<file path="src/rtl/sync_packet_gen_if.sv">
// sync_packet_gen_if: 512-bit AXI-stream link carrying generated sync frames.
//   tvalid/tdata/tkeep/tlast/tuser : driven by the master (generator)
//   tready                         : driven by the slave (downstream sink)
interface sync_packet_gen_if;
    logic         tvalid;
    logic [511:0] tdata;
    logic [63:0]  tkeep;
    logic         tlast;
    logic [15:0]  tuser;
    logic         tready;

    modport master (output tvalid, tdata, tkeep, tlast, tuser, input tready);
    modport slave  (input tvalid, tdata, tkeep, tlast, tuser, output tready);
endinterface

</file>
<file path="src/rtl/sync_packet_gen.sv">
// sync_packet_gen: builds 802.1Q-tagged sync frames and streams them out on a
// 512-bit AXI-stream master. Frames launch from an internal period timer or a
// trigger pulse; each frame carries a sequence number and optional timestamp.
// Ports:
//   aclk, areset   clock, synchronous active-high reset
//   enable_i       master enable for timer and trigger
//   period_i       timer period in cycles (0 disables periodic launch)
//   trigger_i      single-cycle launch request
//   m_axis         AXI-stream master (sync_packet_gen_if.master)
//   seq_o          frames fully sent
//   missed_o       saturating count of dropped requests
//   busy_o         frame in flight
// Build option: define SYNC_GEN_TIMESTAMP_EN to place a 64-bit cycle count in
// tdata[239:176] of beat 0; otherwise that field is zero.
module sync_packet_gen #(
    parameter logic [11:0] VLAN_ID     = 12'hABC,
    parameter logic [2:0]  PCP         = 3'd0,
    parameter logic [47:0] DST_MAC     = 48'hFFFF_FFFF_FFFF,
    parameter logic [47:0] SRC_MAC     = 48'h000A_3500_0001,
    parameter logic [15:0] INNER_ETYPE = 16'h88B5,
    parameter int unsigned PKT_BEATS   = 2
) (
    input  logic                 aclk,
    input  logic                 areset,
    input  logic                 enable_i,
    input  logic [31:0]          period_i,
    input  logic                 trigger_i,
    sync_packet_gen_if.master    m_axis,
    output logic [31:0]          seq_o,
    output logic [15:0]          missed_o,
    output logic                 busy_o
);
    localparam int unsigned DATA_W = 512;
    localparam int unsigned KEEP_W = 64;
    localparam int unsigned BEAT_W = 2;
    localparam int unsigned TS_W   = 64;
    localparam logic [BEAT_W-1:0] LAST_BEAT   = BEAT_W'(PKT_BEATS - 1);
    localparam logic [15:0]       FRAME_BYTES = 16'(64 * PKT_BEATS);

    typedef enum logic {IDLE, SEND} state_t;

    state_t              state_q, state_d;
    logic [BEAT_W-1:0]   beat_q, beat_d;
    logic [31:0]         timer_q, timer_d;
    logic                req_tick, req, go, launch, hs, last_hs;
    logic                pending_q, pending_d;
    logic [31:0]         seq_q, seq_d;
    logic [15:0]         missed_q, missed_d;
    logic                tvalid_q, tvalid_d, tlast_q, tlast_d;
    logic [DATA_W-1:0]   tdata_q, tdata_d;
    logic [KEEP_W-1:0]   tkeep_q, tkeep_d;
    logic [15:0]         tuser_q, tuser_d;
    logic [TS_W-1:0]     ts_snap;

`ifdef SYNC_GEN_TIMESTAMP_EN
    // Free-running cycle counter, sampled at launch.
    logic [TS_W-1:0] ts_q;
    always_ff @(posedge aclk) begin
        if (areset) ts_q <= '0;
        else        ts_q <= ts_q + TS_W'(1);
    end
    assign ts_snap = ts_q;
`else
    assign ts_snap = '0;
`endif

    // Header beat; field slices match the receive-side detector.
    function automatic logic [DATA_W-1:0] build_beat0(input logic [31:0] seq,
                                                      input logic [TS_W-1:0] ts);
        logic [DATA_W-1:0] d;
        d            = '0;
        d[47:0]      = DST_MAC;
        d[95:48]     = SRC_MAC;
        d[111:96]    = 16'h8100;
        d[115:112]   = {PCP, 1'b0};
        d[127:116]   = VLAN_ID;
        d[143:128]   = INNER_ETYPE;
        d[175:144]   = seq;
        d[239:176]   = ts;
        return d;
    endfunction

    // Period timer; >= guards against period_i shrinking below the count.
    always_comb begin
        timer_d  = '0;
        req_tick = 1'b0;
        if (enable_i && (period_i != 32'd0)) begin
            if (timer_q >= period_i - 32'd1) req_tick = 1'b1;
            else                             timer_d  = timer_q + 32'd1;
        end
    end

    assign req     = enable_i & (trigger_i | req_tick);
    // Pending is ignored in the cycle enable drops, before it is cleared.
    assign go      = (pending_q & enable_i) | req;
    assign hs      = tvalid_q & m_axis.tready;
    assign last_hs = hs & (beat_q == LAST_BEAT);

    // Next-state, frame sequencing and request bookkeeping.
    always_comb begin
        state_d   = state_q;
        beat_d    = beat_q;
        pending_d = pending_q;
        seq_d     = seq_q;
        missed_d  = missed_q;
        tvalid_d  = tvalid_q;
        tlast_d   = tlast_q;
        tdata_d   = tdata_q;
        tkeep_d   = tkeep_q;
        tuser_d   = tuser_q;
        launch    = 1'b0;

        case (state_q)
            IDLE: begin
                if (go) launch = 1'b1;
            end
            SEND: begin
                if (last_hs) begin
                    seq_d = seq_q + 32'd1;
                    if (go) begin
                        launch = 1'b1;
                    end else begin
                        state_d  = IDLE;
                        tvalid_d = 1'b0;
                        tlast_d  = 1'b0;
                        tdata_d  = '0;
                    end
                end else if (hs) begin
                    beat_d  = beat_q + BEAT_W'(1);
                    tlast_d = (beat_d == LAST_BEAT);
                    tdata_d = '0;
                end
            end
            default: state_d = IDLE;
        endcase

        // Launch snapshots seq_d so a back-to-back frame carries the new count.
        if (launch) begin
            state_d  = SEND;
            beat_d   = '0;
            tvalid_d = 1'b1;
            tlast_d  = (LAST_BEAT == '0);
            tdata_d  = build_beat0(seq_d, ts_snap);
            tkeep_d  = '1;
            tuser_d  = FRAME_BYTES;
        end

        if (!enable_i) begin
            pending_d = 1'b0;
        end else if (launch) begin
            pending_d = pending_q & req;
        end else if (req) begin
            if (!pending_q)                  pending_d = 1'b1;
            else if (missed_q != 16'hFFFF)   missed_d  = missed_q + 16'd1;
        end
    end

    // State and output registers.
    always_ff @(posedge aclk) begin
        if (areset) begin
            state_q   <= IDLE;
            beat_q    <= '0;
            timer_q   <= '0;
            pending_q <= 1'b0;
            seq_q     <= '0;
            missed_q  <= '0;
            tvalid_q  <= 1'b0;
            tlast_q   <= 1'b0;
            tdata_q   <= '0;
            tkeep_q   <= '0;
            tuser_q   <= '0;
        end else begin
            state_q   <= state_d;
            beat_q    <= beat_d;
            timer_q   <= timer_d;
            pending_q <= pending_d;
            seq_q     <= seq_d;
            missed_q  <= missed_d;
            tvalid_q  <= tvalid_d;
            tlast_q   <= tlast_d;
            tdata_q   <= tdata_d;
            tkeep_q   <= tkeep_d;
            tuser_q   <= tuser_d;
        end
    end

    assign m_axis.tvalid = tvalid_q;
    assign m_axis.tdata  = tdata_q;
    assign m_axis.tkeep  = tkeep_q;
    assign m_axis.tlast  = tlast_q;
    assign m_axis.tuser  = tuser_q;
    assign seq_o         = seq_q;
    assign missed_o      = missed_q;
    assign busy_o        = (state_q == SEND);
endmodule
</file>
<file path="src/flat_wrapper.sv">
// flat-port wrapper written by rule: the top's interface ports become plain ports
module sync_packet_gen_flat 
#(
    parameter logic [11:0] VLAN_ID     = 12'hABC,
    parameter logic [2:0]  PCP         = 3'd0,
    parameter logic [47:0] DST_MAC     = 48'hFFFF_FFFF_FFFF,
    parameter logic [47:0] SRC_MAC     = 48'h000A_3500_0001,
    parameter logic [15:0] INNER_ETYPE = 16'h88B5,
    parameter int unsigned PKT_BEATS   = 2
)
  (aclk, areset, enable_i, period_i, trigger_i, seq_o, missed_o, busy_o, m_axis_tvalid, m_axis_tdata, m_axis_tkeep, m_axis_tlast, m_axis_tuser, m_axis_tready);
  sync_packet_gen_if m_axis_i ();
  input  logic aclk;
  input  logic areset;
  input  logic enable_i;
  input  logic [31:0] period_i;
  input  logic trigger_i;
  output logic [31:0] seq_o;
  output logic [15:0] missed_o;
  output logic busy_o;
  output wire logic [$bits(m_axis_i.tvalid)-1:0] m_axis_tvalid;
  output wire logic [$bits(m_axis_i.tdata)-1:0] m_axis_tdata;
  output wire logic [$bits(m_axis_i.tkeep)-1:0] m_axis_tkeep;
  output wire logic [$bits(m_axis_i.tlast)-1:0] m_axis_tlast;
  output wire logic [$bits(m_axis_i.tuser)-1:0] m_axis_tuser;
  input wire logic [$bits(m_axis_i.tready)-1:0] m_axis_tready;
  assign m_axis_tvalid = m_axis_i.tvalid;
  assign m_axis_tdata = m_axis_i.tdata;
  assign m_axis_tkeep = m_axis_i.tkeep;
  assign m_axis_tlast = m_axis_i.tlast;
  assign m_axis_tuser = m_axis_i.tuser;
  assign m_axis_i.tready = m_axis_tready;
  sync_packet_gen #(.VLAN_ID(VLAN_ID), .PCP(PCP), .DST_MAC(DST_MAC), .SRC_MAC(SRC_MAC), .INNER_ETYPE(INNER_ETYPE), .PKT_BEATS(PKT_BEATS)) u_core (.aclk(aclk), .areset(areset), .enable_i(enable_i), .period_i(period_i), .trigger_i(trigger_i), .m_axis(m_axis_i), .seq_o(seq_o), .missed_o(missed_o), .busy_o(busy_o));
endmodule
</file>
<file path="config.mk">
export PLATFORM = ihp-sg13g2
export DESIGN_NAME = sync_packet_gen_flat
export DESIGN_NICKNAME = d
export VERILOG_FILES = /design/src/rtl/sync_packet_gen_if.sv /design/src/rtl/sync_packet_gen.sv /design/src/flat_wrapper.sv
export SDC_FILE = /design/constraint.sdc
export NUM_CORES = 1
export LEC_CHECK = 0
export ABC_CLOCK_PERIOD_IN_PS = 8600
export BUFFER_PORTS_ARGS = -buffer_cell sg13g2_buf_2
export CAP_MARGIN = 20
export CELL_PAD_IN_SITES_DETAIL_PLACEMENT = 0
export CELL_PAD_IN_SITES_GLOBAL_PLACEMENT = 1
export CORE_MARGIN = 17
export CORE_UTILIZATION = 35
export CTS_CLUSTER_DIAMETER = 100
export DETAILED_ROUTE_END_ITERATION = 12
export PLACE_DENSITY_LB_ADDON = 0.05
export SYNTH_ARGS = -nofsm -noshare
export SYNTH_HDL_FRONTEND = slang
export SYNTH_SLANG_ARGS = --single-unit
</file>
<file path="constraint.sdc">
create_clock -name aclk -period 8.6 [get_ports aclk]
set_input_delay 2.15 -clock aclk [delete_from_list [all_inputs] [get_ports aclk]]
set_output_delay 2.15 -clock aclk [all_outputs]
set_load 0.005 [all_outputs]
</file>
==> flow_results.org, run 1 <==
** Cells and area
- Cells fill 42.0% of the core in the end.
- Multi-input gate area :: 6700 um^2
- Layout net count :: 1786
- Filler cell count :: 3267
- Once layout is done, the placed cells without fillers occupy 21300 um^2.
- Cells with a size suffix above 1 make up 18.6% of the layout.
- Summing all flip-flop and latch instances after layout gives 5880 um^2.
- Diode insertion count for antenna repair :: 0
- The finished layout holds 1755 standard cells, fillers aside.
- Relative to the synthesized area, the layout overhead comes to 17.2%.

** Global route
- The number of antenna violations at the first check in global routing was 0.
- Most congested layer reported by global routing :: Metal2
- The via count of the first global-routing pass came to 8310.
- The first global-routing pass estimated 68000 um of wire.
- For this run, global-route usage on Metal2 was measured as 22.0%.
- Global Route Metal4 Usage :: 0.245%
- Global routing consumed, on the Metal3 layer, 13.8% of the routing resources.
- Congestion Overflow GR :: 0
- In the global route stage, overall resource usage came out at 8.78%.
- Entering global routing, the biggest net connects 17 pins.

** Timing
- Post-route fraction of the period consumed by the critical path :: 54.1%
- Setup tns final :: 0 ps
- Setup violations remaining at the end of the flow were counted as 0.
- Worst slew margin relative to its limit :: 82.4%
- The count of final hold-check violations is 0.
- For the final database, setup skew stands at 12.0 ps.
- Slew Limit Fails :: 0
- Pins over their fanout limit :: 1
- Subtracting the final worst setup slack from the clock period gives 4650 ps.
- Setup repair after global routing left no endpoint under its margin.
- Final critical-path setup slack :: 3950 ps
- Timing would allow up to 215 MHz.
- Worst-margin pin slew :: 441 ps

** Die
- Pin placement for this block handled 680 I/O pins.
- Core Box Area :: 50600 um^2
- Once the floorplan was initialized, standard cells occupied 35.8% of the core.
- The die is 262 um wide.
- The die covers 68500 um^2.
- The die is 262 um tall.
- Num rows :: 59
- The flow inserted 0 tap cells.

** Setup path
- Worst Path Class, Setup :: input pin to flip-flop
- Data arrives at the worst endpoint at 4890 ps.
- Number of cell instances on the worst register-to-register path :: 11
- Kind of start point of the critical path :: input pin
- Crit path required time :: 8830 ps
- Worst path max stage delay :: 300 ps
- Cells along the critical path :: buf_2, or4_1, buf_1, nor4_2, nand3_1, xor2_1, a22oi_1, nor2_2, o21ai_1, nand3_1, o21ai_1, nand3_1, buf_1, buf_1, a22oi_1
- Endpoint class of the critical path :: flip-flop
- Critical-path maximum fanout :: 8
- Slowest CP cell :: nor4_2

** Power
- In this run the power density over the cells is 80.0 nW/um^2.
- For this design the static power due to leakage is 1910 nW.
- Maximum ir drop on the vdd rail :: 1240 uV

** Logic synthesis
- The share of the Yosys chip area taken by registers is 32.4%.
- In the synthesized netlist, the number of instances is 1467.
- Seq cells post-synth :: 120
- The synthesized netlist devotes 18.7% of its cell area to simple gates.
- Xor-xnor portion of the synthesized cell area :: 6.88%
- The netlist uses 40 different library cells.
- Most instantiated flip-flop cell in the synthesis netlist :: dfrbpq_1
- Largest family of logic cells by synthesized area :: buffers and inverters
- For this run, the number of Yosys warnings is 1.
- Multiplexer share of the synthesized area :: 1.70%
- Synthesized area divided by synthesized cell count :: 12.4 um^2
- The cell area that synthesis handed to floorplanning was 18100 um^2.
- Compound-Gate Fraction of Synth Area :: 9.64%

** Run
- Across the run, the number of max-cap violations was 0.

** Clocking
- Post-CTS repair changed the size of 0 cells.
- CTS buffer count :: 49
- In this run the clock root is driven by a buf_8.
- The clock drives 120 sinks.
- Hold Buf Count CTS :: 0
- Clock-pin transition on the worst setup and hold timing paths :: 20 ps
- Number of post-CTS setup repair buffers :: 0
- H-tree Lvls :: 5
- TritonCTS built the clock tree.
- At the later pin of the worst-skew pair, clock insertion delay measures 370 ps.
- Clock tree buffer depth :: 3

** Place
- Count of placed standard cells including taps :: 1698
- Summed over all nets, the half-perimeter wirelength after detailed placement is 41800 um.
- Pre-CTS worst setup slack :: 3500 ps
- Quantity of I/O buffers inserted on ports :: 255
- Placement Cell Area :: 19700 um^2
- The congestion estimate from routability-driven global placement came to 0.647.

** Route
- First-pass iteration count of the detailed router :: 4
- Mean number of vias per cell :: 4.52
- Total via count in the routed design :: 7924
- After detailed routing, the total wire length is 48200 um.
- Dividing the detail-routed wire length by the instance count gives 27.5 um.
- Drt first-iter violations :: 345
- The count of nets left with antenna violations once routing finished came out at 0.
- After detailed routing, the number of remaining DRC violations is 0.

** Run status
- Violations in the final reports :: max-fanout violations
- Run status :: finished, violations left

** Hold path
- Worst Hold Class :: flip-flop to flip-flop
- Hold Crit Depth :: 2
## synth_stat cells (24+ instances only)
| library cell | n | area share (%) |
|---|---|---|
| nor2b_1 | 31 | 1.6 |
| o21ai_1 | 72 | 3.6 |
| nand2_1 | 41 | 1.6 |
| xor2_1 | 27 | 2.2 |
| inv_1 | 72 | 2.2 |
| a22oi_1 | 38 | 2.3 |
| a21oi_1 | 39 | 2.0 |
| nand4_1 | 24 | 1.4 |
| buf_1 | 585 | 23 |
| nor2_1 | 115 | 4.6 |
| xnor2_1 | 59 | 4.7 |
| nand3_1 | 30 | 1.5 |
| dfrbpq_1 | 120 | 32 |
## per-stage QoR
step	hold slack, ps	total power [mW]
final	296	1.70
after global routing	314	1.77
after CTS	300	1.70
after detailed placement	294	0.922
after global placement	287	0.924
after floorplan	281	0.917
## sequential cells by signal, indices dropped and copies added, names as in the netlist
| register | flops |
|---|---|
| u_core.m_axis.tdata | 33 |
| u_core.m_axis.tvalid | 1 |
| u_core.missed_o | 16 |
| u_core.timer_q | 32 |
| u_core.m_axis.tkeep | 1 |
| u_core.beat_q | 2 |
| u_core.seq_o | 32 |
| u_core.pending_q | 1 |
| u_core.busy_o | 1 |
| u_core.m_axis.tlast | 1 |
## cell usage in the layout, fill, tap and decap left out, types with 7 or more instances in the layout
cell type  count
a21o_1        10
a21oi_1       39
a221oi_1      12
a22oi_1       38
and2_1        16
and3_1        12
and4_1         8
buf_1         68
buf_16        16
buf_2        255
buf_8         33
dfrbpq_1     120
inv_1         80
mux2_1        17
nand2_1       41
nand2b_1      12
nand3_1       30
nand3b_1       7
nand4_1       24
nor2_1       115
nor2b_1       31
nor3_1        23
nor4_1         8
nor4_2        10
o21ai_1       72
or2_1          9
or4_1          7
tiehi        120
tielo        424
xnor2_1       59
xor2_1        27
## power breakdown
part	internal [mW]	switching (mW)
Sequential	0.772	0.00549
Clock	0.553	0.218
Combinational	0.0498	0.102
## worst max-delay path, delay by kind of cell
family                    cells  cell delay (ps)
AOI/OAI and AO/OA             4              640
xor gates and xnor gates      1              150
buffers and inverters         4              620
and+or+nand+nor               6             1330
## path summary, 6_finish.rpt
check,from,end,slack [ps]
hold reg to reg,u_core.m_axis.tdata[171]$_SDFFE_PP0P_,u_core.m_axis.tdata[171]$_SDFFE_PP0P_,300
setup / recovery,period_i[1],u_core.m_axis.tdata[160]$_SDFFE_PP0P_,3950
hold / removal,u_core.m_axis.tdata[171]$_SDFFE_PP0P_,u_core.m_axis.tdata[171]$_SDFFE_PP0P_,300
setup reg to reg,u_core.busy_o$_SDFF_PP0_,u_core.m_axis.tdata[175]$_SDFFE_PP0P_,5750
## per-layer routing
metal / vias up / share of wire, % / routed length, um
Metal5: - / 0 / 0
Metal4: 0 / 1.1 / 533
Metal3: 73 / 43 / 20800
Metal2: 3522 / 56 / 26900
Metal1: 4329 / - / -
## cell families after synthesis
group | count (synthesis)
buffers and inverters | 706
AND/OR/NAND/NOR | 363
AO/OA/AOI/OAI | 173
flip-flops | 120
XOR/XNOR | 86
multiplexers | 17
other | 2
## cell type report
cell class | count | share of cell area [%]
multi-input cells | 639 | 31.5
clock buffers | 49 | 7.07
inverters | 72 | 1.84
repair buffers | 323 | 13.2
tie cells | 544 | 18.6
clock inverters | 8 | 0.205
flip-flops and latches | 120 | 27.6
(Power assumes the default switching activity.)
==> run 2, diff against run 1 <==
--- a/config.mk
+++ b/config.mk
@@ -5,13 +5,13 @@
 export SDC_FILE = /design/constraint.sdc
 export NUM_CORES = 1
 export LEC_CHECK = 0
-export ABC_CLOCK_PERIOD_IN_PS = 8600
+export ABC_CLOCK_PERIOD_IN_PS = 4300
 export BUFFER_PORTS_ARGS = -buffer_cell sg13g2_buf_2
 export CAP_MARGIN = 20
 export CELL_PAD_IN_SITES_DETAIL_PLACEMENT = 0
 export CELL_PAD_IN_SITES_GLOBAL_PLACEMENT = 1
 export CORE_MARGIN = 17
-export CORE_UTILIZATION = 35
+export CORE_UTILIZATION = 33
 export CTS_CLUSTER_DIAMETER = 100
 export DETAILED_ROUTE_END_ITERATION = 12
 export PLACE_DENSITY_LB_ADDON = 0.05
==> constraint.sdc (replaced) <==
create_clock -name aclk -period 4.3 [get_ports aclk]
set_input_delay 1.075 -clock aclk [delete_from_list [all_inputs] [get_ports aclk]]
set_output_delay 1.075 -clock aclk [all_outputs]
set_load 0.005 [all_outputs]
==> flow_results.org, run 2 (same netlist as run 1, synthesis figures left out) <==
** Timing
- The number of max-fanout violations in the final report is 1 (unchanged).
- For this run, the top clock speed supported by timing is 293 MHz.
- Number of setup violations in the final report :: 0 (unchanged)
- After layout, the worst path uses 79.2% of the clock period.
- Worst-margin pin slew :: 444 ps (+2.63 ps)
- Minimum period implied by the final worst setup slack :: 3410 ps
- Final critical-path setup slack :: 892 ps (-3060 ps)
- The worst slew margin relative to its limit came to 82.3% (-0.10 points).
- The worst clock skew came to 7.78 ps (-4.23 ps).
- The sum of negative setup slack was 0 ps (unchanged).
- The max-slew violation count is 0 (unchanged).
- Setup repair after global routing left no endpoint under its margin.
- Count of final hold-check violations :: 0 (unchanged)

** Die
- Initial core utilization :: 33.7% (-2.2 points)
- The total die area came to 72100 um^2 (+5.3%).
- The total number of tap cells was 0 (unchanged).
- The die outline height came to 268 um (+2.6%).
- Number of top-level pins :: 680 (unchanged)
- Core Box Area :: 53900 um^2 (+6.4%)
- Num rows :: 61 (+3.4%)
- Die width :: 268 um (+2.6%)

** Place
- The total half-perimeter wirelength after legalization and detailed placement came to 41300 um (-1.1%).
- Routability congestion estimate :: 0.645 (-0.28%)
- The worst setup slack before clock tree synthesis is 488 ps (-3020 ps).
- The number of port buffers was 255 (unchanged).
- The number of placed cells counting well taps was 1701 (+0.18%).

** Setup path
- The maximum cell stage delay along the critical path is 290 ps (about the same).
- The worst setup path is launched from an input pin.
- Endpoint class of the critical path :: flip-flop
- Worst Path Class, Setup :: input pin to flip-flop
- Largest delay share family, worst path :: compound AO/OA/AOI/OAI gates
- Traced cell by cell, the critical path runs through buf_2, or4_1, or4_1, buf_1, xnor2_1, a221oi_1, a221oi_1, o21ai_1, o21ai_1, a21oi_2, o21ai_1, and3_1, buf_1, buf_1, a22oi_1.
- The worst path buffer plus inverter count is 4 (unchanged).
- Slowest CP cell :: or4_1
- Crit path required time :: 4530 ps (-4300 ps)
- Data arrival, critical path :: 3640 ps (-1250 ps)
- Critical-path maximum fanout :: 8 (unchanged)
- Number of cell instances on the worst register-to-register path :: 12 (+1)
- The number of cells on the critical path was 15 (unchanged).

** Global route
- The largest net degree at the start of global routing was 17 (unchanged).
- The global router's overall resource usage came to 8.21% (-0.57 points).
- The global-route wire length before repair is 67500 um (-0.70%).
- Number of antenna violations at the first check in global routing :: 0 (unchanged)
- Number of global-route vias before repair :: 8298 (-0.14%)
- The global-route congestion overflow total came to 0 (unchanged).

** Route
- The detailed router's first-iteration violation count was 357 (+3.5%).
- DRT Metal2 WL :: 26400 um (-1.9%)
- The count of antenna-violating nets left after detailed routing was 0 (unchanged).
- The Metal3 wire length was 21100 um (+1.7%).
- The total wirelength of the detailed-routed design came to 47900 um (-0.50%).
- Detailed-routed wire length on Metal4 :: 420 um (-21%)
- The vias per cell is 4.50 (-0.41%).
- Total via count in the routed design :: 7905 (-0.24%)
- Routed length per instance :: 27.3 um (-0.67%)
- The number of iterations in the first detailed-routing pass was 4 (unchanged).
- Max Used Layer :: Metal5
- Number of design rule violations left after detail routing :: 0 (unchanged)

** Clocking
- Hold Buf Count CTS :: 0 (unchanged)
- Clock-pin transition on the worst setup and hold timing paths :: 20 ps (about the same)
- Clock root buffer :: buf_8
- The quantity of gates resized following cts was 0 (unchanged).
- The maximum clock path buffer count is 3 (unchanged).
- TritonCTS clock tree :: done
- The number of buffers inserted to repair setup after CTS was 0 (unchanged).
- The H-tree depth is 5 (unchanged).
- The number of clock sinks seen by CTS is 120 (unchanged).
- CTS buffer count :: 49 (unchanged)
- Clock latency at the later pin of the worst-skew pair :: 360 ps (about the same)

** Cells and area
- The layout cell share with drive strength beyond 1 came to 18.7% (+0.082 points).
- Most common library cell in the layout ignoring fill and taps :: tielo
- Commonest cells after routing, fill and taps aside :: tielo, buf_2, dfrbpq_1, tiehi, nor2_1
- The net count of the finished layout is 1789 (+0.17%).
- The flip-flop count of the largest register, all copies and words added is 33 (unchanged).
- Area growth from synthesis to layout :: 17.4%
- Post-route insts no fill :: 1758 (+0.17%)
- The number of diodes was 0 (unchanged).

** Run status
- The checks that failed: max-fanout violations.
- Run status :: finished, violations left

** Power
- The peak supply drop was 3180 uV (+160%).
- The total net switching power came to 668 uW (+110%).
- Reg power frac :: 45.5% (-0.2 points)
- Net switching fraction of the power :: 19.5% (+0.41 points)
- Internal power component :: 2.75 mW (+100%)
- Share of total power in combinational logic :: 8.7% (-0.3 points)
- Total leakage power :: 2110 nW (+10%)
- The proportion of power drawn by the clock network is 45.8% (+0.4 points).
- P per Cell Area :: 161 nW/um^2 (+100%)

** Hold path
- Worst Hold Class :: flip-flop to flip-flop
- Hold Crit Depth :: 2 (unchanged)

** Run
- The max-cap violation count is 0 (unchanged).
==> run 2: metrics by stage <==
step	cell area (um^2)	power, mW	utilization (%)	hold slack, ps
after detailed placement	19800	1.84	36.7	295
after global routing	21300	3.55	39.5	316
after CTS	21300	3.42	39.5	302
after global placement	19800	1.85	36.7	292
final	21300	3.42	39.5	296
after floorplan	22100	1.83	-	281
==> run 2: tightest hold or removal path, delay by kind of cell (launching register included) <==
family                 cells  cell delay, ps
buffers and inverters      1              30
flip-flops                 1             170
AO/OA/AOI/OAI              1              50
==> run 2: area by class of cell <==
cell class / instances / area (um^2)
flip-flops and latches: 120 / 5880
tie cells: 544 / 3950
clock inverters: 8 / 43.5
clock buffers: 49 / 1500
repair buffers: 326 / 2840
inverters: 72 / 392
fillers: 3539 / 32600
multi-input cells: 639 / 6700
==> run 2: path summary, 6_finish.rpt <==
path | from | to | slack (ps)
min | u_core.m_axis.tdata[150]$_SDFFE_PP0P_ | u_core.m_axis.tdata[150]$_SDFFE_PP0P_ | 300
min reg2reg | u_core.m_axis.tdata[150]$_SDFFE_PP0P_ | u_core.m_axis.tdata[150]$_SDFFE_PP0P_ | 300
max reg2reg | u_core.busy_o$_SDFF_PP0_ | u_core.m_axis.tdata[175]$_SDFFE_PP0P_ | 1670
max | period_i[1] | u_core.m_axis.tdata[173]$_SDFFE_PP0P_ | 890
==> run 2: routing by layer <==
layer   global-route usage [%]  up-vias
Metal1                       -     4323
Metal2                    19.9     3509
Metal3                    13.5       71
Metal5                       0        -
Metal4                  0.0535        2
==> run 2: power groups by stage <==
stage	logic [mW]	clock network (mW)	registers, mW
2_1_floorplan	0.263	0	1.57
3_3_place_gp	0.277	0	1.57
3_5_place_dp	0.273	0	1.57
4_1_cts	0.274	1.59	1.56
5_1_grt	0.336	1.66	1.56
6_report	0.299	1.57	1.56
